Note: the PDK is modified. The flow below ran on ASAP7 with modified .lib files, in which the cells' delays, pin capacitances and power were randomly rescaled. The results are therefore not those of the original ASAP7. The other PDK files (.lef, .gds, wire RC) are unchanged.

File: src/rtl/dec_4x16_w_fault_3.sv
// Registered 4-to-16 decoder built from two 3-to-8 sub-decoders, with one-hot self-check.
// Define DEC_FAULT3_EN to inject a stuck-at-0 on lower sub-decoder line 3.
module dec_3x8 (
   input  logic       i_en,
   input  logic [2:0] i_sel,
   output logic [7:0] o_y
);
   always_comb begin
      o_y = 8'h00;
      for (int k = 0; k < 8; k++) begin
         o_y[k] = i_en & (i_sel == 3'(k));
      end
   end
endmodule

module dec_4x16_w_fault_3 (
   input  logic        clk,
   input  logic        rst,
   input  logic        X,
   input  logic        Y,
   input  logic        Z,
   input  logic        W,
   input  logic        en,
   output logic [15:0] D,
   output logic        onehot_ok
);
   logic [2:0]  w_sel_lo;
   logic [7:0]  w_lo;
   logic [7:0]  w_lo_f;
   logic [7:0]  w_hi;
   logic [15:0] w_d_next;
   logic        w_onehot;
   logic [15:0] r_d;
   logic        r_ok;

   assign w_sel_lo = {Y, Z, W};

   dec_3x8 u_lo (
      .i_en  (en & ~X),
      .i_sel (w_sel_lo),
      .o_y   (w_lo)
   );

   dec_3x8 u_hi (
      .i_en  (en & X),
      .i_sel (w_sel_lo),
      .o_y   (w_hi)
   );

`ifdef DEC_FAULT3_EN
   assign w_lo_f = w_lo & 8'hF7;
`else
   assign w_lo_f = w_lo;
`endif

   assign w_d_next = {w_hi, w_lo_f};

   // Exactly one bit set: nonzero and clearing the lowest set bit leaves zero.
   assign w_onehot = (w_d_next != 16'h0000) &&
                     ((w_d_next & (w_d_next - 16'h0001)) == 16'h0000);

   always_ff @(posedge clk) begin
      if (rst) begin
         r_d  <= 16'h0000;
         r_ok <= 1'b0;
      end else begin
         r_d  <= w_d_next;
         r_ok <= w_onehot;
      end
   end

   assign D         = r_d;
   assign onehot_ok = r_ok;
endmodule

File: config.mk
export PLATFORM = asap7
export DESIGN_NAME = dec_4x16_w_fault_3
export DESIGN_NICKNAME = d
export VERILOG_FILES = /design/src/rtl/dec_4x16_w_fault_3.sv
export SDC_FILE = /design/constraint.sdc
export NUM_CORES = 1
export LEC_CHECK = 0
export ABC_AREA = 1
export BUFFER_PORTS_ARGS = -buffer_cell BUFx2_ASAP7_75t_R
export CORE_ASPECT_RATIO = 0.9
export CORE_MARGIN = 1
export CORE_UTILIZATION = 57
export CORNER = WC
export CTS_BUF_LIST = BUFx8_ASAP7_75t_R
export CTS_CLUSTER_SIZE = 8
export DETAILED_ROUTE_END_ITERATION = 12
export GPL_ROUTABILITY_DRIVEN = 0
export PLACE_DENSITY = 0.83
export RECOVER_POWER = 50
export SYNTH_ARGS = -nofsm -noshare
export SYNTH_HDL_FRONTEND = slang
export SYNTH_HIERARCHICAL = 1
export SYNTH_MINIMUM_KEEP_SIZE = 0
export SYNTH_SLANG_ARGS = --single-unit
export WC_NLDM_LIB_FILES = /design/modified/asap7sc7p5t_AO_RVT_SS_nldm_211120.lib /design/modified/asap7sc7p5t_INVBUF_RVT_SS_nldm_220122.lib /design/modified/asap7sc7p5t_OA_RVT_SS_nldm_211120.lib /design/modified/asap7sc7p5t_SIMPLE_RVT_SS_nldm_211120.lib /design/modified/asap7sc7p5t_SEQ_RVT_SS_nldm_220123.lib
File: constraint.sdc
# times in ps, capacitances in fF
create_clock -name clk -period 380 [get_ports clk]
set_input_delay 76 -clock clk [delete_from_list [all_inputs] [get_ports clk]]
set_output_delay 76 -clock clk [all_outputs]
set_load 5 [all_outputs]
File: asap7_excerpts/config.mk
# Some lines of asap7/config.mk
# The design's config.mk overrides what is set with ?=.
export DONT_USE_CELLS          = *x1p*_ASAP7* *xp*_ASAP7*
export DONT_USE_CELLS          += SDF* ICG*
export PLACE_DENSITY ?= 0.60
export MIN_ROUTING_LAYER       ?= M2
export MIN_CLK_ROUTING_LAYER   ?= M4
export MAX_ROUTING_LAYER       ?= M7
File: asap7_excerpts/tech.lef
# Some lines of asap7/lef/asap7_tech_1x_201209.lef
LAYER M1
  TYPE ROUTING ;
  DIRECTION VERTICAL ;
  PITCH 0.036 ;
  WIDTH 0.018 ;
END M1
LAYER M2
  TYPE ROUTING ;
  DIRECTION HORIZONTAL ;
  WIDTH 0.018 ;
  PITCH 0.045 0.036 ;
END M2
LAYER M3
  TYPE ROUTING ;
  DIRECTION VERTICAL ;
  PITCH 0.036 ;
  WIDTH 0.018 ;
END M3
LAYER M4
  TYPE ROUTING ;
  DIRECTION HORIZONTAL ;
  PITCH 0.048 ;
  WIDTH 0.024 ;
END M4
LAYER M5
  TYPE ROUTING ;
  DIRECTION VERTICAL ;
  PITCH 0.048 ;
  WIDTH 0.024 ;
END M5
LAYER M6
  TYPE ROUTING ;
  DIRECTION HORIZONTAL ;
  PITCH 0.064 ;
  WIDTH 0.032 ;
END M6
LAYER M7
  TYPE ROUTING ;
  DIRECTION VERTICAL ;
  PITCH 0.064 ;
  WIDTH 0.032 ;
  TYPE ROUTING ;
  DIRECTION VERTICAL ;
END M7
# Some lines of asap7/lef/asap7sc7p5t_28_R_1x_220121a.lef
SITE asap7sc7p5t
  CLASS CORE ;
  SIZE 0.054 BY 0.270 ;
END asap7sc7p5t
File: asap7_excerpts/setRC.tcl
# Some lines of asap7/setRC.tcl
# kohm/um and fF/um, for estimates until the routed wires are extracted.
set_layer_rc -layer M2 -resistance 4.62311E-02 -capacitance 1.84542E-01
set_layer_rc -layer M3 -resistance 3.63251E-02 -capacitance 1.53955E-01
set_layer_rc -layer M4 -resistance 2.03083E-02 -capacitance 1.89434E-01
set_layer_rc -layer M5 -resistance 1.93005E-02 -capacitance 1.71593E-01
set_layer_rc -layer M6 -resistance 1.18619E-02 -capacitance 1.76146E-01
set_layer_rc -layer M7 -resistance 1.25311E-02 -capacitance 1.47030E-01
set_wire_rc -signal -resistance 3.23151E-02 -capacitance 1.73323E-01
set_wire_rc -clock -resistance 5.13971E-02 -capacitance 1.44549E-01
File: asap7_excerpts/modified/cells.lib
/* modified .lib (not the original values) */
/* Excerpt of the modified library that the flow read. Cells: for some kinds of gate, the type with
   the most total area after synthesis of run 1. It also covers part of the worst setup path after
   layout of run 1. Delay tables are given for some arcs of that path, cut to the rows and columns
   near its slews and loads. The other tables are samples, cut to their first index points. Units
   and nominal conditions, the same in each file, are given once. Everything else is left out. */
/* /design/modified/asap7sc7p5t_AO_RVT_SS_nldm_211120.lib (modified) */
library (asap7sc7p5t_AO_RVT_SS_nldm_211120) {
  delay_model : table_lookup;
  capacitive_load_unit (1,ff);
  leakage_power_unit : "1pW";
  time_unit : "1ps";
  voltage_unit : "1V";
  input_threshold_pct_fall : 50;
  input_threshold_pct_rise : 50;
  nom_voltage : 0.63;
  output_threshold_pct_fall : 50;
  output_threshold_pct_rise : 50;
  slew_lower_threshold_pct_fall : 10;
  slew_lower_threshold_pct_rise : 10;
  slew_upper_threshold_pct_fall : 90;
  slew_upper_threshold_pct_rise : 90;
  lu_table_template (delay_template_7x7_x1) {
    variable_1 : input_net_transition;
    variable_2 : total_output_net_capacitance;
  }
  cell (AOI21x1_ASAP7_75t_R) {
    area : 0.11664;
    leakage_power () {
      value : 3002.56;
    }
    pin (Y) {
      direction : output;
      function : "(!A1 * !B) + (!A2 * !B)";
      timing () {
        related_pin : "A1";
        timing_sense : negative_unate;
        timing_type : combinational;
        cell_rise (delay_template_7x7_x1) {
          index_1 ("10, 20");
          index_2 ("0.72, 1.44");
          values ( \
            "14.2956, 18.6651", \
            "16.4532, 20.8456" \
          );
        }
      }
    }
    pin (A1) {
      direction : input;
      capacitance : 1.24563;
    }
    pin (A2) {
      direction : input;
      capacitance : 1.07128;
    }
    pin (B) {
      direction : input;
      capacitance : 1.29028;
    }
  }
}
/* /design/modified/asap7sc7p5t_INVBUF_RVT_SS_nldm_220122.lib (modified) */
library (asap7sc7p5t_INVBUF_RVT_SS_nldm_211120) {
  lu_table_template (delay_template_7x7_x1) {
    variable_1 : input_net_transition;
    variable_2 : total_output_net_capacitance;
  }
  power_lut_template (power_template_7x7_x1) {
    variable_1 : input_transition_time;
    variable_2 : total_output_net_capacitance;
  }
  cell (BUFx2_ASAP7_75t_R) {
    area : 0.0729;
    pin (Y) {
      direction : output;
      function : "A";
      timing () {
        related_pin : "A";
        timing_sense : positive_unate;
        timing_type : combinational;
        cell_fall (delay_template_7x7_x1) {
          index_1 ("5, 10");
          index_2 ("1.44, 2.88");
          values ( \
            "26.3057, 30.7204", \
            "27.8751, 32.2757" \
          );
        }
      }
    }
    pin (A) {
      direction : input;
      capacitance : 0.54702;
    }
  }
  cell (BUFx3_ASAP7_75t_R) {
    area : 0.08748;
    leakage_power () {
      value : 2517.68;
    }
    pin (Y) {
      direction : output;
      function : "A";
    }
    pin (A) {
      direction : input;
      capacitance : 0.634724;
    }
  }
  cell (INVx1_ASAP7_75t_R) {
    area : 0.04374;
    leakage_power () {
      value : 586.941;
    }
    pin (Y) {
      direction : output;
      function : "!A";
      timing () {
        related_pin : "A";
        timing_sense : negative_unate;
        timing_type : combinational;
        cell_rise (delay_template_7x7_x1) {
          index_1 ("10, 20, 40");
          index_2 ("0.72, 1.44");
          values ( \
            "10.3008, 14.4541", \
            "13.3848, 17.6253", \
            "17.7476, 23.6071" \
          );
        }
      }
      internal_power () {
        related_pin : "A";
        rise_power (power_template_7x7_x1) {
          index_1 ("5, 10, 20");
          index_2 ("0.72, 1.44, 2.88");
          values ( \
            "0.112178, 0.113909, 0.115141", \
            "0.108971, 0.111439, 0.11289", \
            "0.105297, 0.107003, 0.108822" \
          );
        }
      }
    }
    pin (A) {
      direction : input;
      capacitance : 0.810272;
    }
  }
}
/* /design/modified/asap7sc7p5t_OA_RVT_SS_nldm_211120.lib (modified) */
library (asap7sc7p5t_OA_RVT_SS_nldm_211120) {
  lu_table_template (delay_template_7x7_x1) {
    variable_1 : input_net_transition;
    variable_2 : total_output_net_capacitance;
  }
  cell (OAI21x1_ASAP7_75t_R) {
    area : 0.11664;
    leakage_power () {
      value : 3054.74;
    }
    pin (Y) {
      direction : output;
      function : "(!A1 * !A2) + (!B)";
      timing () {
        related_pin : "A1";
        timing_sense : negative_unate;
        timing_type : combinational;
        cell_rise (delay_template_7x7_x1) {
          index_1 ("5, 10");
          index_2 ("0.72, 1.44, 2.88");
          values ( \
            "13.1475, 17.2158, 25.2275", \
            "14.3749, 18.4239, 26.4932" \
          );
        }
      }
    }
    pin (A1) {
      direction : input;
      capacitance : 1.22361;
    }
    pin (A2) {
      direction : input;
      capacitance : 1.0405;
    }
    pin (B) {
      direction : input;
      capacitance : 1.3894;
    }
  }
}
/* /design/modified/asap7sc7p5t_SIMPLE_RVT_SS_nldm_211120.lib (modified) */
library (asap7sc7p5t_SIMPLE_RVT_SS_nldm_211120) {
  lu_table_template (delay_template_7x7_x1) {
    variable_1 : input_net_transition;
    variable_2 : total_output_net_capacitance;
  }
  power_lut_template (power_template_7x7_x1) {
    variable_1 : input_transition_time;
    variable_2 : total_output_net_capacitance;
  }
  cell (AND2x2_ASAP7_75t_R) {
    area : 0.08748;
    leakage_power () {
      value : 3500.61;
    }
    pin (Y) {
      direction : output;
      function : "(A * B)";
      timing () {
        related_pin : "A";
        timing_sense : positive_unate;
        timing_type : combinational;
        cell_rise (delay_template_7x7_x1) {
          index_1 ("5, 10, 20");
          index_2 ("1.44, 2.88, 5.76");
          values ( \
            "35.6978, 42.8556, 55.4627", \
            "37.4967, 44.651, 57.2669", \
            "40.8014, 47.9334, 60.5454" \
          );
        }
      }
    }
    pin (A) {
      direction : input;
      capacitance : 0.626494;
    }
    pin (B) {
      direction : input;
      capacitance : 0.686543;
    }
  }
  cell (NAND2x1_ASAP7_75t_R) {
    area : 0.08748;
    leakage_power () {
      value : 1427.86;
    }
    pin (Y) {
      direction : output;
      function : "(!A) + (!B)";
      timing () {
        related_pin : "A";
        timing_sense : negative_unate;
        timing_type : combinational;
        cell_rise (delay_template_7x7_x1) {
          index_1 ("10, 20, 40");
          index_2 ("1.44, 2.88, 5.76, 11.52");
          values ( \
            "20.9348, 30.0633, 48.0126, 83.797", \
            "24.3672, 33.4959, 51.5407, 87.3091", \
            "31.5666, 40.8539, 58.5422, 94.4163" \
          );
        }
      }
    }
    pin (A) {
      direction : input;
      capacitance : 1.01739;
    }
    pin (B) {
      direction : input;
      capacitance : 1.01689;
    }
  }
  cell (NOR2x1_ASAP7_75t_R) {
    area : 0.08748;
    leakage_power () {
      value : 1934.12;
    }
    pin (Y) {
      direction : output;
      function : "(!A * !B)";
      timing () {
        related_pin : "A";
        timing_sense : negative_unate;
        timing_type : combinational;
        cell_fall (delay_template_7x7_x1) {
          index_1 ("40, 80");
          index_2 ("1.44, 2.88");
          values ( \
            "23.2428, 29.4874", \
            "31.8822, 40.341" \
          );
        }
      }
      timing () {
        related_pin : "B";
        timing_sense : negative_unate;
        timing_type : combinational;
        cell_fall (delay_template_7x7_x1) {
          index_1 ("10, 20");
          index_2 ("0.72, 1.44, 2.88");
          values ( \
            "9.72561, 12.7868, 18.6517", \
            "12.6766, 15.8104, 21.6548" \
          );
        }
      }
      internal_power () {
        related_pin : "B";
        rise_power (power_template_7x7_x1) {
          index_1 ("5, 10, 20");
          index_2 ("0.72, 1.44, 2.88");
          values ( \
            "0.155785, 0.158052, 0.159297", \
            "0.151608, 0.154328, 0.156603", \
            "0.148238, 0.150451, 0.153847" \
          );
        }
      }
    }
    pin (A) {
      direction : input;
      capacitance : 0.968411;
    }
    pin (B) {
      direction : input;
      capacitance : 0.984324;
    }
  }
}
/* /design/modified/asap7sc7p5t_SEQ_RVT_SS_nldm_220123.lib (modified) */
library (asap7sc7p5t_SEQ_RVT_SS_nldm_220123) {
  lu_table_template (delay_template_7x7) {
    variable_1 : input_net_transition;
    variable_2 : total_output_net_capacitance;
  }
  power_lut_template (passive_power_template_7x1) {
    variable_1 : input_transition_time;
  }
  cell (DFFHQNx1_ASAP7_75t_R) {
    area : 0.2916;
    leakage_power () {
      value : 2613.04;
    }
    pin (QN) {
      direction : output;
      function : "IQN";
      timing () {
        related_pin : "CLK";
        timing_sense : non_unate;
        timing_type : rising_edge;
        cell_rise (delay_template_7x7) {
          index_1 ("5, 10, 20");
          index_2 ("0.72, 1.44");
          values ( \
            "82.6722, 91.8416", \
            "84.8406, 94.0038", \
            "89.2568, 98.4142" \
          );
        }
      }
    }
    pin (CLK) {
      direction : input;
      capacitance : 0.56723;
      internal_power () {
        when : "(!D * !QN)";
        fall_power (passive_power_template_7x1) {
          index_1 ("5, 10");
          values ( \
            "0.347503, 0.345883" \
          );
        }
      }
    }
    pin (D) {
      direction : input;
      capacitance : 0.666402;
    }
    ff (IQN,IQNN) {
      clocked_on : "CLK";
      next_state : "!D";
    }
  }
}
(results with the modified .lib)
# Word level (Yosys, flattened, before mapping)
# Index checks and enable logic that the tools add are counted.
# W data, S select, Z words.
word_totals:
  latch_bits: 0
  ram_bits: 0
  regBits: 17
  elab_cells: 34
  mem_bits_ro: 0
  out_inout_bits: 17
  inputBits: 7
  memories: 0
op_classes:
  order_cmp: 0
  muxes: 0
  shift: 0
  multipliers: 0
  n_bitwise: 20
  addsub: 1
  reduce_logical: 4
  eq_ne: 7
  div_mod_pow: 0
op_table:
  columns: ["cell", "count"]
  rows:
  - ["$and A1 B1 Y1", 18]
  - ["$and A16 B16 Y16", 1]
  - ["$logic_not A16 Y1", 1]
  - ["$reduce_bool A16 Y1", 1]
  - ["$sub A16 B1 Y16 const B", 1]
  - ["$eq A3 B3 Y1 const B", 4]
  - ["$eq A3 B2 Y1 const B", 2]
  - ["$eq A3 B1 Y1 const B", 1]
  - ["$logic_not A3 Y1", 1]
  - ["$logic_and A1 B1 Y1", 1]
  - ["$not A1 Y1", 1]

# Logic depth before layout (Yosys ltp)
# Gate-level depths: netlist of run 1.
logic_depth:
  ltp_word: 7
  ltp_mapped: 11
  ltp_nobuf: 11

# Cells and area by module
# The synthesis of run 1 kept the hierarchy.
modules_own_cells:
  columns: ["module", "cells_per_inst", "area_per_inst_um2", "n_inst", "seq_area_each_um2"]
  rows:
  - ["dec_4x16_w_fault_3", 113, 12.612, 1, 4.957]
  - ["dec_3x8", 18, 1.545, 2, 0.000]

# Least setup slack after synthesis of run 1
# OpenSTA, ideal clock, no wires.
synth_timing:
  kind: "input to register"
  startpoint: "input en"
  endpoint: "register r_ok, in the netlist onehot_ok"
  setup_ps: 34.6
  arrival_ps: 327.1
  required_ps: 345.4
  path_slack_ps: 18.3
  path_stages: 9
  n_path_buf: 0
  path_cell_list: "AND2x2 > NAND2x2 > NOR2x1 > NOR2x1 > NAND2x1 > NOR3x1 > AO21x1 > OAI21x1 > NOR2x1"
synth_via:
  elab_chain_len: 6
  elab_cells_between_ends: 23
  classes_between: "add/sub: 1; bitwise: 19; reduce/logical: 3"
synth_rtl:
  columns: ["element", "line_no", "text"]
  rows:
  - ["start, declared", "23", "input logic en,"]
  - ["$and A1 B1 Y1 *", "45", ".i_en (en & X),"]
  - ["$and A1 B1 Y1 *", "11", "o_y[k] = i_en & (i_sel == 3'(k));"]
  - ["net w_hi[0]", "30", "logic [7:0] w_hi;"]
  - ["$sub A16 B1 Y16", "60", "((w_d_next & (w_d_next - 16'h0001)) == 16'h0000);"]
  - ["$and A16 B16 Y16", "60", null]
  - ["$logic_not A16 Y1", "60", null]
  - ["$logic_and A1 B1 Y1 *", "59", "assign w_onehot = (w_d_next != 16'h0000) &&"]
  - ["end signal, assigned", "68", "r_ok <= w_onehot;"]
  - ["end, declared", "34", "logic r_ok;"]
# Mark *: on every way through the listed nets, which the timed path passes. The rest lies on a longest branch.
# A chain may end at the register's enable or synchronous reset.

# Worst setup path in the final report of run 1
layout_timing:
  startpoint: "input en"
  endpoint: "register r_ok, in the netlist onehot_ok"
layout_via:
  elab_chain_len: 6
  elab_cells_between_ends: 23
  classes_between: "add/sub: 1; bitwise: 19; reduce/logical: 3"
layout_rtl:
  columns: ["element", "line_no", "text"]
  rows:
  - ["$and A1 B1 Y1 *", "39", ".i_en (en & ~X),"]
  - ["$and A1 B1 Y1 *", "11", null]
  - ["net w_lo[5]", "28", "logic [7:0] w_lo;"]
  - ["$sub A16 B1 Y16", "60", null]
  - ["$and A16 B16 Y16", "60", null]
  - ["$logic_not A16 Y1", "60", null]
  - ["$logic_and A1 B1 Y1 *", "59", null]
# Marks and branches as above.

# Use of the excerpt's cells after synthesis of run 1
synth_cell_usage:
  columns: ["cell", "count", "area_um2"]
  rows:
  - ["DFFHQNx1", 17, 4.957]
  - ["NOR2x1", 44, 3.849]
  - ["INVx1", 39, 1.706]
  - ["NAND2x1", 15, 1.312]
  - ["AOI21x1", 5, 0.583]
  - ["OAI21x1", 5, 0.583]
  - ["AND2x2", 3, 0.262]
  - ["BUFx3", 1, 0.087]
  - ["BUFx2", 1, 0.073]
  - ["other types (8)", 19, 2.289]
  - ["total", 149, 15.703]

# Worst setup path after layout of run 1, arc by arc
# Loads are pin plus wire capacitance. Wire resistance can move a delay away from a plain table lookup.
layout_path_start:
  kind: "input to register"
  port_arrival_ps: 76.0
layout_path_arcs:
  columns: ["cell", "pins", "edge_in_out", "input_wire_delay_ps", "in_slew_ps", "fanout", "load_cap_fF", "arc_delay_ps", "out_arrival_ps"]
  rows:
  - ["BUFx2", "A->Y", "fall->fall", 0.0, 0.1, 2, 1.52, 25.0, 101.0]
  - ["INVx1", "A->Y", "fall->rise", 0.1, 14.5, 1, 1.21, 14.5, 115.6]
  - ["NOR2x1", "B->Y", "rise->fall", 0.1, 19.5, 2, 2.13, 18.4, 134.1]
  - ["NAND2x1", "A->Y", "fall->rise", 0.1, 24.5, 4, 4.07, 42.4, 176.6]
  - ["NOR2x1", "A->Y", "rise->fall", 0.4, 68.0, 2, 2.70, 36.0, 213.0]
  - ["BUFx4", "A->Y", "fall->fall", 0.3, 37.8, 2, 1.95, 47.2, 260.6]
  - ["AOI21x1", "A1->Y", "fall->rise", 0.1, 17.2, 1, 1.06, 17.9, 278.6]
  - ["NAND2x1", "B->Y", "rise->fall", 0.1, 28.8, 1, 1.06, 16.9, 295.6]
  - ["NOR2x1", "B->Y", "fall->rise", 0.1, 18.3, 1, 1.06, 14.9, 310.6]
  - ["NAND2x1", "B->Y", "rise->fall", 0.1, 19.1, 1, 1.08, 14.7, 325.4]
  - ["NOR2x1", "A->Y", "fall->rise", 0.1, 16.2, 1, 1.41, 17.8, 343.3]
  - ["NAND3x1", "A->Y", "rise->fall", 0.1, 23.0, 1, 1.02, 15.8, 359.2]
  - ["NOR2x1", "B->Y", "fall->rise", 0.0, 18.9, 1, 0.74, 13.4, 372.6]
layout_path_end:
  arrival_ps: 372.6
  required_ps: 418.5
  path_slack_ps: 45.9

(results with the modified .lib)
==> impl_metrics.toml, run 1 <==
[critical_path]
worst-path-max-fanout = 4
critical-path-slowest-cell = "BUFx4_ASAP7_75t_R"
kind_of_capture_point_of_the_worst_setup_path = "register"
cp_cell_sequence = "BUFx2 -> INVx1 -> NOR2x1 -> NAND2x1 -> NOR2x1 -> BUFx4 -> AOI21x1 -> NAND2x1 -> NOR2x1 -> NAND2x1 -> NOR2x1 -> NAND3x1 -> NOR2x1"
critical-path-max-stage-delay_ps = 47
timing_worst_setup_path_type = "in -> reg"
critical-path-top-cell-by-count = "NOR2x1_ASAP7_75t_R"
worst_path_dominant_cell_family = "simple AND/OR/NAND/NOR gates"
required_ps = 419
critPathLaunchType = "primary input"
cp.arrival_ps = 373
cp_bufs_invs = 3

[placed_design]
dp_hpwl_um = 202
post-place-cells = 223
place.port_buffers = 23

[clock_tree]
cts-buffers-inserted = 3
clockRootBuffer = "BUFx8_ASAP7_75t_R"
tritoncts_clock_tree = "built"
cts_setup_buffers = 0
postCtsHoldBufs = 0
max-clock-path-buffers = 2
count_of_clock_tree_sinks = 17
clk_pin_slew_worst_paths_ps = 21
post_cts.resized_instances = 0
cts-htree-levels = 1

[sta]
finalSetupViolations = 0
maxClockFrequency_mhz = 2990
timing_worst_slew_pin_value_ps = 124
unrepaired_setup_endpoints_after_global_routing = "false"
layout_min_cycle_time_ps = 334
worst_hold_slack_ps = 101
max-slew-margin-rel_pct = 61.4
layout_worst_path_cycle_share_pct = 87.9
finalMaxSlewViolations = 0
final-hold-violation-count = 0

[route]
drc_errors = 0
vias = 1058
first_iter_violations = 28
drt-total-wl_um = 215
ant_nets = 0
drt_via_density = 4.66
detailed_router_iteration_count_before_antenna_repair = 2
wl_per_cell_um = 0.947

[layout]
antenna_cells_inserted = 0
area_delta_synth_final_pct = 26.6
post_route_cells_drive_above_1_share_pct = 29.8
nNetsFinal = 199
stdcell_count = 227
final_core_util_pct = 75.0

[grt]
grt_max_degree = 17
grt_usage_pct = 5.45
grt_first_pass_wirelength_um = 388
grt_pass1_vias = 1091
grt_overflow_total = 0

[yosys]
netlist_instances = 149
synth_warnings = 34
synth_seq_cells = 17
syn_nets = 156
sequential_fraction_of_the_synthesis_area_pct = 31.6
avg_synthesized_cell_area_um2 = 0.105
yosys.cell_types.count = 17
synthesis.area_um2 = 15.7

[power]
power.static_leakage_uw = 0.280
fin_total_pwr_uw = 89.2
comb_power_share_pct = 19.8
switching_share_pct = 29.9
max-vdd-ir-drop_v = 0.00459
switchingPower_uw = 26.7
power.share.clock_pct = 43.0
internal_power_uw = 62.3
power_per_cell_area_nw_per_um2 = 4490
power.share.sequential_pct = 37.2

[floorplan]
die_w_um = 7.53
coreArea_um2 = 26.5
row_count = 18
die_h_um = 6.98
design.die.area_um2 = 52.6
io_pins = 24
initial_core_util_pct = 59.2

[min_path]
hold_class = "in -> reg"

[outcome]
outcome = "finished, final reports clean"

[flow_run]
maxCapViolations = 0
[cell type report]
class                           instances  area, um2
Clock buffer                            3      0.525
Clock inverter                          1     0.0437
Fill cell                             155       6.63
Inverter                               43       1.94
Multi-Input combinational cell         87       8.41
Sequential cell                        17       4.96
Tap cell                               36       1.05
Timing Repair Buffer                   40       2.95
[worst min-delay path, stage by stage]
cell	delay, ps
BUFx2_ASAP7_75t_R	21
AOI21x1_ASAP7_75t_R	11
NAND2x1_ASAP7_75t_R	13
NOR2x1_ASAP7_75t_R	11
NAND2x1_ASAP7_75t_R	14
NOR2x1_ASAP7_75t_R	13
NAND3x1_ASAP7_75t_R	15
NOR2x1_ASAP7_75t_R	11
[power groups by stage]
stage | clock network (uW) | logic (uW) | registers (uW)
finish | 38.4 | 17.7 | 33.2
global route | 39.4 | 18.5 | 33.2
CTS | 38.3 | 18.5 | 33.2
detailed placement | 0 | 18.4 | 34.3
global placement | 0 | 18.1 | 34.3
floorplan | 0 | 13.3 | 34.2
[metrics by stage]
step | setup WS [ps] | setup TNS, ps | cell area (um2)
4_1_cts | 55.8 | 0 | 20.2
2_1_floorplan | 18.3 | 0 | 15.7
6_report | 45.9 | 0 | 19.9
3_3_place_gp | -5.75 | -5.75 | 19.6
3_5_place_dp | -16.9 | -16.9 | 19.6
5_1_grt | 29.9 | 0 | 19.9
[kinds of logic after synthesis]
| kind of cell | Yosys count | share of synthesized area (%) |
|---|---|---|
| buffers and inverters | 45 | 13.4 |
| flip-flops | 17 | 31.6 |
| AND/OR/NAND/NOR | 75 | 46.4 |
| AO/OA/AOI/OAI | 12 | 8.64 |
[registers in the layout, summed over array words and instances (netlist names)]
register,cells
onehot_ok,1
D,16
[cell usage in the layout (no fill, tap or decap), drive strengths merged]
master  netlist  final
NOR2         48     48
BUF           2     43
NAND3         1      1
NOR3          1      1
INV          43     44
AOI21         5      5
AO21          1      1
OA21          1      1
AND3          1      1
AND2          3      3
OAI21         5      5
NAND2        21     21
DFFHQN       17     17
[cell usage after synthesis]
master	count	share of area, %
NOR2x1_ASAP7_75t_R	44	25
INVx1_ASAP7_75t_R	39	11
DFFHQNx1_ASAP7_75t_R	17	32
NAND2x1_ASAP7_75t_R	15	8.4
NAND2x2_ASAP7_75t_R	6	5.6
AOI21x1_ASAP7_75t_R	5	3.7
OAI21x1_ASAP7_75t_R	5	3.7
INVx2_ASAP7_75t_R	4	1.5
NOR2x2_ASAP7_75t_R	4	3.7
AND2x2_ASAP7_75t_R	3	1.7
AND3x1_ASAP7_75t_R	1	0.56
AO21x1_ASAP7_75t_R	1	0.56
BUFx2_ASAP7_75t_R	1	0.46
BUFx3_ASAP7_75t_R	1	0.56
NAND3x1_ASAP7_75t_R	1	1.0
NOR3x1_ASAP7_75t_R	1	1.0
OA21x2_ASAP7_75t_R	1	0.65
[worst paths after layout]
path / startpoint / endpoint / depth (start not counted)
hold / removal: rst / onehot_ok / 8
setup / recovery: en / onehot_ok / 13
[metal layers]
metal | track usage (%) | vias to the layer above | routed length (um)
M7 | 0 | - | 0
M6 | 0 | 0 | 0
M5 | 2.80 | 0 | 7
M4 | 1.09 | 10 | 11
M3 | 12.5 | 30 | 115
M2 | 9.93 | 518 | 80
M1 | - | 500 | -
(Power assumes the default switching activity.)
==> inputs of run 2 (changes only) <==
--- a/config.mk
+++ b/config.mk
@@ -6,16 +6,19 @@
 export NUM_CORES = 1
 export LEC_CHECK = 0
 export ABC_AREA = 1
+export ABC_CLOCK_PERIOD_IN_PS = 380
 export BUFFER_PORTS_ARGS = -buffer_cell BUFx2_ASAP7_75t_R
+export CELL_PAD_IN_SITES_DETAIL_PLACEMENT = 1
+export CELL_PAD_IN_SITES_GLOBAL_PLACEMENT = 2
 export CORE_ASPECT_RATIO = 0.9
 export CORE_MARGIN = 1
-export CORE_UTILIZATION = 57
+export CORE_UTILIZATION = 34
 export CORNER = WC
 export CTS_BUF_LIST = BUFx8_ASAP7_75t_R
 export CTS_CLUSTER_SIZE = 8
 export DETAILED_ROUTE_END_ITERATION = 12
 export GPL_ROUTABILITY_DRIVEN = 0
-export PLACE_DENSITY = 0.83
+export PLACE_DENSITY_LB_ADDON = 0.1
 export RECOVER_POWER = 50
 export SYNTH_ARGS = -nofsm -noshare
 export SYNTH_HDL_FRONTEND = slang
(results with the modified .lib)
==> run 2 against run 1 <==
Effect of this change: wire length increased by 13%; design area grew 1.8%; flip-flop and latch count is the same; critical path depth stayed put; hold slack better by 1.1 ps; clock power barely moved; highest routed layer unchanged.
==> impl_metrics.toml, run 2 (same netlist as run 1, synthesis figures left out) <==
[outcome]
outcome = "finished, final reports clean"

[route]
top_routing_layer_in_use = "M5"
drt-m2-wl_um = 102
vias = 1060
drt_via_density = 4.45
drt-total-wl_um = 243
drc_errors = 0
ant_nets = 0
detailed_router_iteration_count_before_antenna_repair = 1
first_iter_violations = 0
wl_m3_um = 118
wl_per_cell_um = 1.02
wl_m4_um = 11

[clock_tree]
max-clock-path-buffers = 2
tritoncts_clock_tree = "built"
cts_setup_buffers = 0
post_cts.resized_instances = 0
cts-buffers-inserted = 3
count_of_clock_tree_sinks = 17
clockRootBuffer = "BUFx8_ASAP7_75t_R"
clk_pin_slew_worst_paths_ps = 21
postCtsHoldBufs = 0
cts-htree-levels = 1

[floorplan]
design.die.area_um2 = 77.4
coreArea_um2 = 44.3
row_count = 23
io_pins = 24
die_w_um = 9.16
die_h_um = 8.45
initial_core_util_pct = 35.5

[grt]
grt_overflow_total = 0
grt_pass1_vias = 1086
grt_usage_pct = 4.16
grt_max_degree = 17
grt_first_pass_wirelength_um = 416

[power]
fin_total_pwr_uw = 89.1
power.static_leakage_uw = 0.282
max-vdd-ir-drop_v = 0.00130
power_per_cell_area_nw_per_um2 = 4400

[critical_path]
cp.arrival_ps = 372
timing_worst_setup_path_type = "in -> reg"
worst-path-max-fanout = 4
critPathLaunchType = "primary input"
critical-path-max-stage-delay_ps = 47
worst_path_dominant_cell_family = "simple AND/OR/NAND/NOR gates"
cp_bufs_invs = 3
cp_cell_sequence = "BUFx2 -> INVx1 -> NOR2x1 -> NAND2x1 -> NOR2x1 -> BUFx4 -> AOI21x1 -> NAND2x1 -> NOR2x1 -> NAND2x1 -> NOR2x1 -> NAND3x1 -> NOR2x1"
critical-path-slowest-cell = "BUFx4_ASAP7_75t_R"
kind_of_capture_point_of_the_worst_setup_path = "register"
critical-path-top-cell-by-count = "NOR2x1_ASAP7_75t_R"
required_ps = 418

[sta]
maxClockFrequency_mhz = 2990
layout_min_cycle_time_ps = 334
finalMaxSlewViolations = 0
timing_worst_slew_pin_value_ps = 122
unrepaired_setup_endpoints_after_global_routing = "false"
final-hold-violation-count = 0
max-slew-margin-rel_pct = 61.9
finalSetupViolations = 0
worst_hold_slack_ps = 102
layout_worst_path_cycle_share_pct = 88.0

[layout]
nNetsFinal = 200
final_common_cell = "NOR2x1_ASAP7_75t_R"
antenna_cells_inserted = 0
regArea_um2 = 4.96
layout.filler_cells = 344
area_delta_synth_final_pct = 28.9
largest_reg_flops = 16
final_cell_mix = "44 x NOR2x1_ASAP7_75t_R, 40 x INVx1_ASAP7_75t_R, 40 x BUFx2_ASAP7_75t_R, 19 x NAND2x1_ASAP7_75t_R, 17 x DFFHQNx1_ASAP7_75t_R"
multi_input_gate_area_um2 = 8.41
post_route_cells_drive_above_1_share_pct = 30.2

[min_path]
hold_depth = 3
min_from = "rst"
worst_hold_path.endpoint = "D[1]"
hold_class = "in -> reg"

[flow_run]
maxCapViolations = 0

[placed_design]
place.port_buffers = 23
dp_hpwl_um = 235
==> run 2: final cells by class <==
| type | instances | area share [%] |
|---|---|---|
| repair buffers | 41 | 14.9 |
| clock buffers | 3 | 2.59 |
| well taps | 46 | 6.63 |
| multi-input cells | 87 | 41.6 |
| inverters | 43 | 9.58 |
| clock inverters | 1 | 0.216 |
| flip-flops and latches | 17 | 24.5 |
==> run 2: layer usage <==
metal / vias up / GRT usage, %
M7: - / 0
M2: 517 / 8.22
M3: 30 / 9.18
M4: 10 / 0.830
M1: 503 / -
M5: 0 / 1.91
M6: 0 / 0
==> run 2: power by group <==
part           switching [uW]  internal (uW)
Clock                    14.9           23.4
Sequential              0.232           32.9
Combinational            11.5           5.93
==> run 2: per-stage QoR <==
stage / util [%] / setup TNS [ps] / setup WS, ps / area (um2) / cells
2_1_floorplan: - / 0 / 18.3 / 15.7 / 149
3_3_place_gp: 45.1 / -7.60 / -7.60 / 20.0 / 234
3_5_place_dp: 45.1 / -15.4 / -15.4 / 20.0 / 234
4_1_cts: 46.4 / 0 / 56.9 / 20.5 / 238
5_1_grt: 45.7 / 0 / 26.9 / 20.2 / 238
6_report: 45.7 / 0 / 45.8 / 20.2 / 238
==> run 2: how the worst max path moves through the flow <==
stage / from / endpoint / slack [ps] / depth (start not counted)
2_1_floorplan: en / onehot_ok / 18 / 9
3_3_place_gp: en / onehot_ok / -8 / 11
3_5_place_dp: en / onehot_ok / -15 / 11
4_1_cts: en / onehot_ok / 57 / 12
5_1_grt: en / onehot_ok / 27 / 13
6_report: en / onehot_ok / 46 / 13
==> run 2: tightest hold or removal path: stages <==
cell                delay (ps)
BUFx2_ASAP7_75t_R           21
BUFx2_ASAP7_75t_R           61
NOR2x1_ASAP7_75t_R          27
==> inputs of run 3 (changes only) <==
--- a/config.mk
+++ b/config.mk
@@ -5,7 +5,6 @@
 export SDC_FILE = /design/constraint.sdc
 export NUM_CORES = 1
 export LEC_CHECK = 0
-export ABC_AREA = 1
 export ABC_CLOCK_PERIOD_IN_PS = 380
 export BUFFER_PORTS_ARGS = -buffer_cell BUFx2_ASAP7_75t_R
 export CELL_PAD_IN_SITES_DETAIL_PLACEMENT = 1
@@ -18,6 +17,7 @@
 export CTS_CLUSTER_SIZE = 8
 export DETAILED_ROUTE_END_ITERATION = 12
 export GPL_ROUTABILITY_DRIVEN = 0
+export GPL_TIMING_DRIVEN = 0
 export PLACE_DENSITY_LB_ADDON = 0.1
 export RECOVER_POWER = 50
 export SYNTH_ARGS = -nofsm -noshare
(results with the modified .lib)
==> run 3 against run 2 <==
Effect of this change: largest power group unchanged; hold slack lost 23 ps; combinational power grew 5%; critical path type unchanged; sequential share of layout area grew 3.6 points; the flow now finishes with violations (negative setup slack); wire length shrank 4.5%; global-route usage grew 0.33 points; synthesized cell count shrank 28%; highest routed layer unchanged; utilization grew 2.8 points; clock power grew 2%.
==> impl_metrics.toml, run 3 <==
[outcome]
outcome = "finished, violations left"
violations_in_the_final_reports = "negative setup slack"

[placed_design]
dp_hpwl_um = 188
place.port_buffers = 23
placement.cell_area_um2 = 16.0

[grt]
grt_max_degree = 13
grt_pass1_vias = 912
grt_overflow_total = 0
grt_usage_pct = 4.49
grt_first_pass_wirelength_um = 375

[yosys]
netlist_instances = 108
synthDominantAreaCellType = "DFFHQNx1_ASAP7_75t_R"
synth_seq_cells = 17
synthFlopType = "DFFHQNx1_ASAP7_75t_R"
async_flop_share_pct = 0
sequential_fraction_of_the_synthesis_area_pct = 38.4
post-synth-top-count-cell = "INVx1_ASAP7_75t_R"
synth_warnings = 34
syn_nets = 115
netlist_top_cells_count = "21 x INVx1_ASAP7_75t_R, 18 x AND2x2_ASAP7_75t_R, 17 x DFFHQNx1_ASAP7_75t_R, 13 x AND4x2_ASAP7_75t_R, 5 x OR3x1_ASAP7_75t_R"
post_synth_main_area_contributors = "DFFHQNx1_ASAP7_75t_R 38%, AND2x2_ASAP7_75t_R 12%, AND4x2_ASAP7_75t_R 12%, INVx1_ASAP7_75t_R 7.1%, OR3x1_ASAP7_75t_R 3.4%"
synthesis.area_um2 = 12.9
avg_synthesized_cell_area_um2 = 0.120
synth_top_area_share_pct = 38.4
yosys.cell_types.count = 24

[sta]
finalMaxSlewViolations = 0
layout_worst_path_cycle_share_pct = 130
finalSetupViolations = 1
unrepaired_setup_endpoints_after_global_routing = "true"
timing_worst_slew_pin_value_ps = 98.5
layout_min_cycle_time_ps = 493
maxClockFrequency_mhz = 2030
finalWorstSetupSlack_ps = -113
max-slew-margin-rel_pct = 69.2
final-hold-violation-count = 0

[route]
drc_errors = 0
vias = 960
ant_nets = 0
detailed_router_iteration_count_before_antenna_repair = 2
drt-total-wl_um = 232
wl_per_cell_um = 1.25
first_iter_violations = 18
drt_via_density = 5.16

[floorplan]
row_count = 21
design.die.area_um2 = 66.7
coreArea_um2 = 36.4
die_h_um = 7.85
io_pins = 24
die_w_um = 8.50
initial_core_util_pct = 35.5

[layout]
multi_input_gate_area_um2 = 6.50
layout.filler_cells = 265
nNetsFinal = 152
antenna_cells_inserted = 0
final_common_cell = "BUFx2_ASAP7_75t_R"
final_cell_mix = "28 x BUFx2_ASAP7_75t_R, 20 x INVx1_ASAP7_75t_R, 17 x DFFHQNx1_ASAP7_75t_R, 17 x AND2x2_ASAP7_75t_R, 12 x AND4x2_ASAP7_75t_R"
area_delta_synth_final_pct = 36.8
regArea_um2 = 4.96
largest_reg_flops = 16
post_route_cells_drive_above_1_share_pct = 61.8
postLayoutCellArea_um2 = 17.7

[power]
power.share.sequential_pct = 36.6
switchingPower_uw = 25.7
switching_share_pct = 28.3
power.static_leakage_uw = 0.309
power.share.clock_pct = 42.9
max-vdd-ir-drop_v = 0.00157
comb_power_share_pct = 20.4
fin_total_pwr_uw = 90.7
power_per_cell_area_nw_per_um2 = 5130
internal_power_uw = 64.7

[clock_tree]
max-clock-path-buffers = 2
clk_pin_slew_worst_paths_ps = 21
postCtsHoldBufs = 0
cts-buffers-inserted = 3
clockRootBuffer = "BUFx8_ASAP7_75t_R"
count_of_clock_tree_sinks = 17
cts-htree-levels = 1
tritoncts_clock_tree = "built"

[critical_path]
worst-path-max-fanout = 8
kind_of_capture_point_of_the_worst_setup_path = "register"
required_ps = 435
timing_worst_setup_path_type = "in -> reg"
critical-path-max-stage-delay_ps = 99
critical-path-slowest-cell = "OR4x1_ASAP7_75t_R"
cp.arrival_ps = 547
critPathLaunchType = "primary input"
cp_cell_sequence = "BUFx12f -> INVx8 -> AND2x4 -> AND4x2 -> OR4x2 -> OR4x1 -> OR4x1 -> AND4x2 -> AND2x4"

[min_path]
hold_depth = 3
hold_class = "in -> reg"

[flow_run]
maxCapViolations = 0
## run 3: cell types whose count changed after synthesis, sizes merged, moves of 4 or more
cell   previous run  this run
AND4              0        13
OR4               0         5
AOI21             5         0
AND2              3        19
INV              43        27
OAI21             5         1
OR3               0         5
NOR2             48         3
NAND2            21         1
## run 3: worst paths after layout
check | from | endpoint | slack (ps)
worst min-delay path | rst | D[1] | 80
worst max-delay path | X | onehot_ok | -113
## run 3: area by class of cell
| cell class | instances | area share, % |
|---|---|---|
| Inverter | 27 | 7.92 |
| Buffer | 2 | 1.24 |
| Timing Repair Buffer | 33 | 15.8 |
| Tap cell | 42 | 6.93 |
| Clock buffer | 3 | 2.97 |
| Sequential cell | 17 | 28.1 |
| Multi-Input combinational cell | 61 | 36.8 |
| Clock inverter | 1 | 0.330 |
## run 3: worst max-delay path: cells and delay by family
| family | cells | cell delay (ps) |
|---|---|---|
| buffers and inverters | 2 | 26 |
| and+or+nand+nor | 7 | 443 |
## run 3: stage by stage
| stage | cells | setup WS, ps | TNS [ps] | utilization [%] | hold slack (ps) |
|---|---|---|---|---|---|
| after floorplan | 108 | -176 | -176 | - | 116 |
| after global placement | 173 | -242 | -242 | 43.9 | 146 |
| after detailed placement | 173 | -245 | -245 | 43.9 | 148 |
| after CTS | 179 | -118 | -118 | 47.0 | 80.5 |
| after global routing | 186 | -123 | -123 | 48.5 | 83.6 |
| final | 186 | -113 | -113 | 48.5 | 79.6 |
## run 3: logic make-up (layout without fill, tap and decap cells)
logic type      Yosys count  in the layout  synth area share, %
compound gates            6              6                 6.09
fa+ha+maj                 3              3                 3.05
buf+inv                  30             66                 12.9
flops                    17             17                 38.4
simple gates             52             52                 39.6
## run 3: power by group through the flow
stage / Sequential [uW] / Clock, uW / Combinational [uW]
final: 33.2 / 38.9 / 18.5
after global routing: 33.2 / 40.9 / 19.3
after CTS: 33.2 / 39.6 / 18.2
after detailed placement: 34.3 / 0 / 17.0
after global placement: 34.2 / 0 / 16.8
after floorplan: 34.2 / 0 / 12.4
## run 3: layer usage
metal	vias up	wire (um)	track usage, %
M7	-	0	0
M6	0	0	0
M5	0	12	2.77
M4	11	24	1.42
M3	39	103	8.52
M2	486	91	9.45
M1	424	-	-
## run 3: what timing repair did
item | in CTS | in global routing
setup buffers | 3 | 7
pin swaps | 8 | 7
gates resized for setup | 13 | 1
endpoints found under the setup margin | 1 | 1
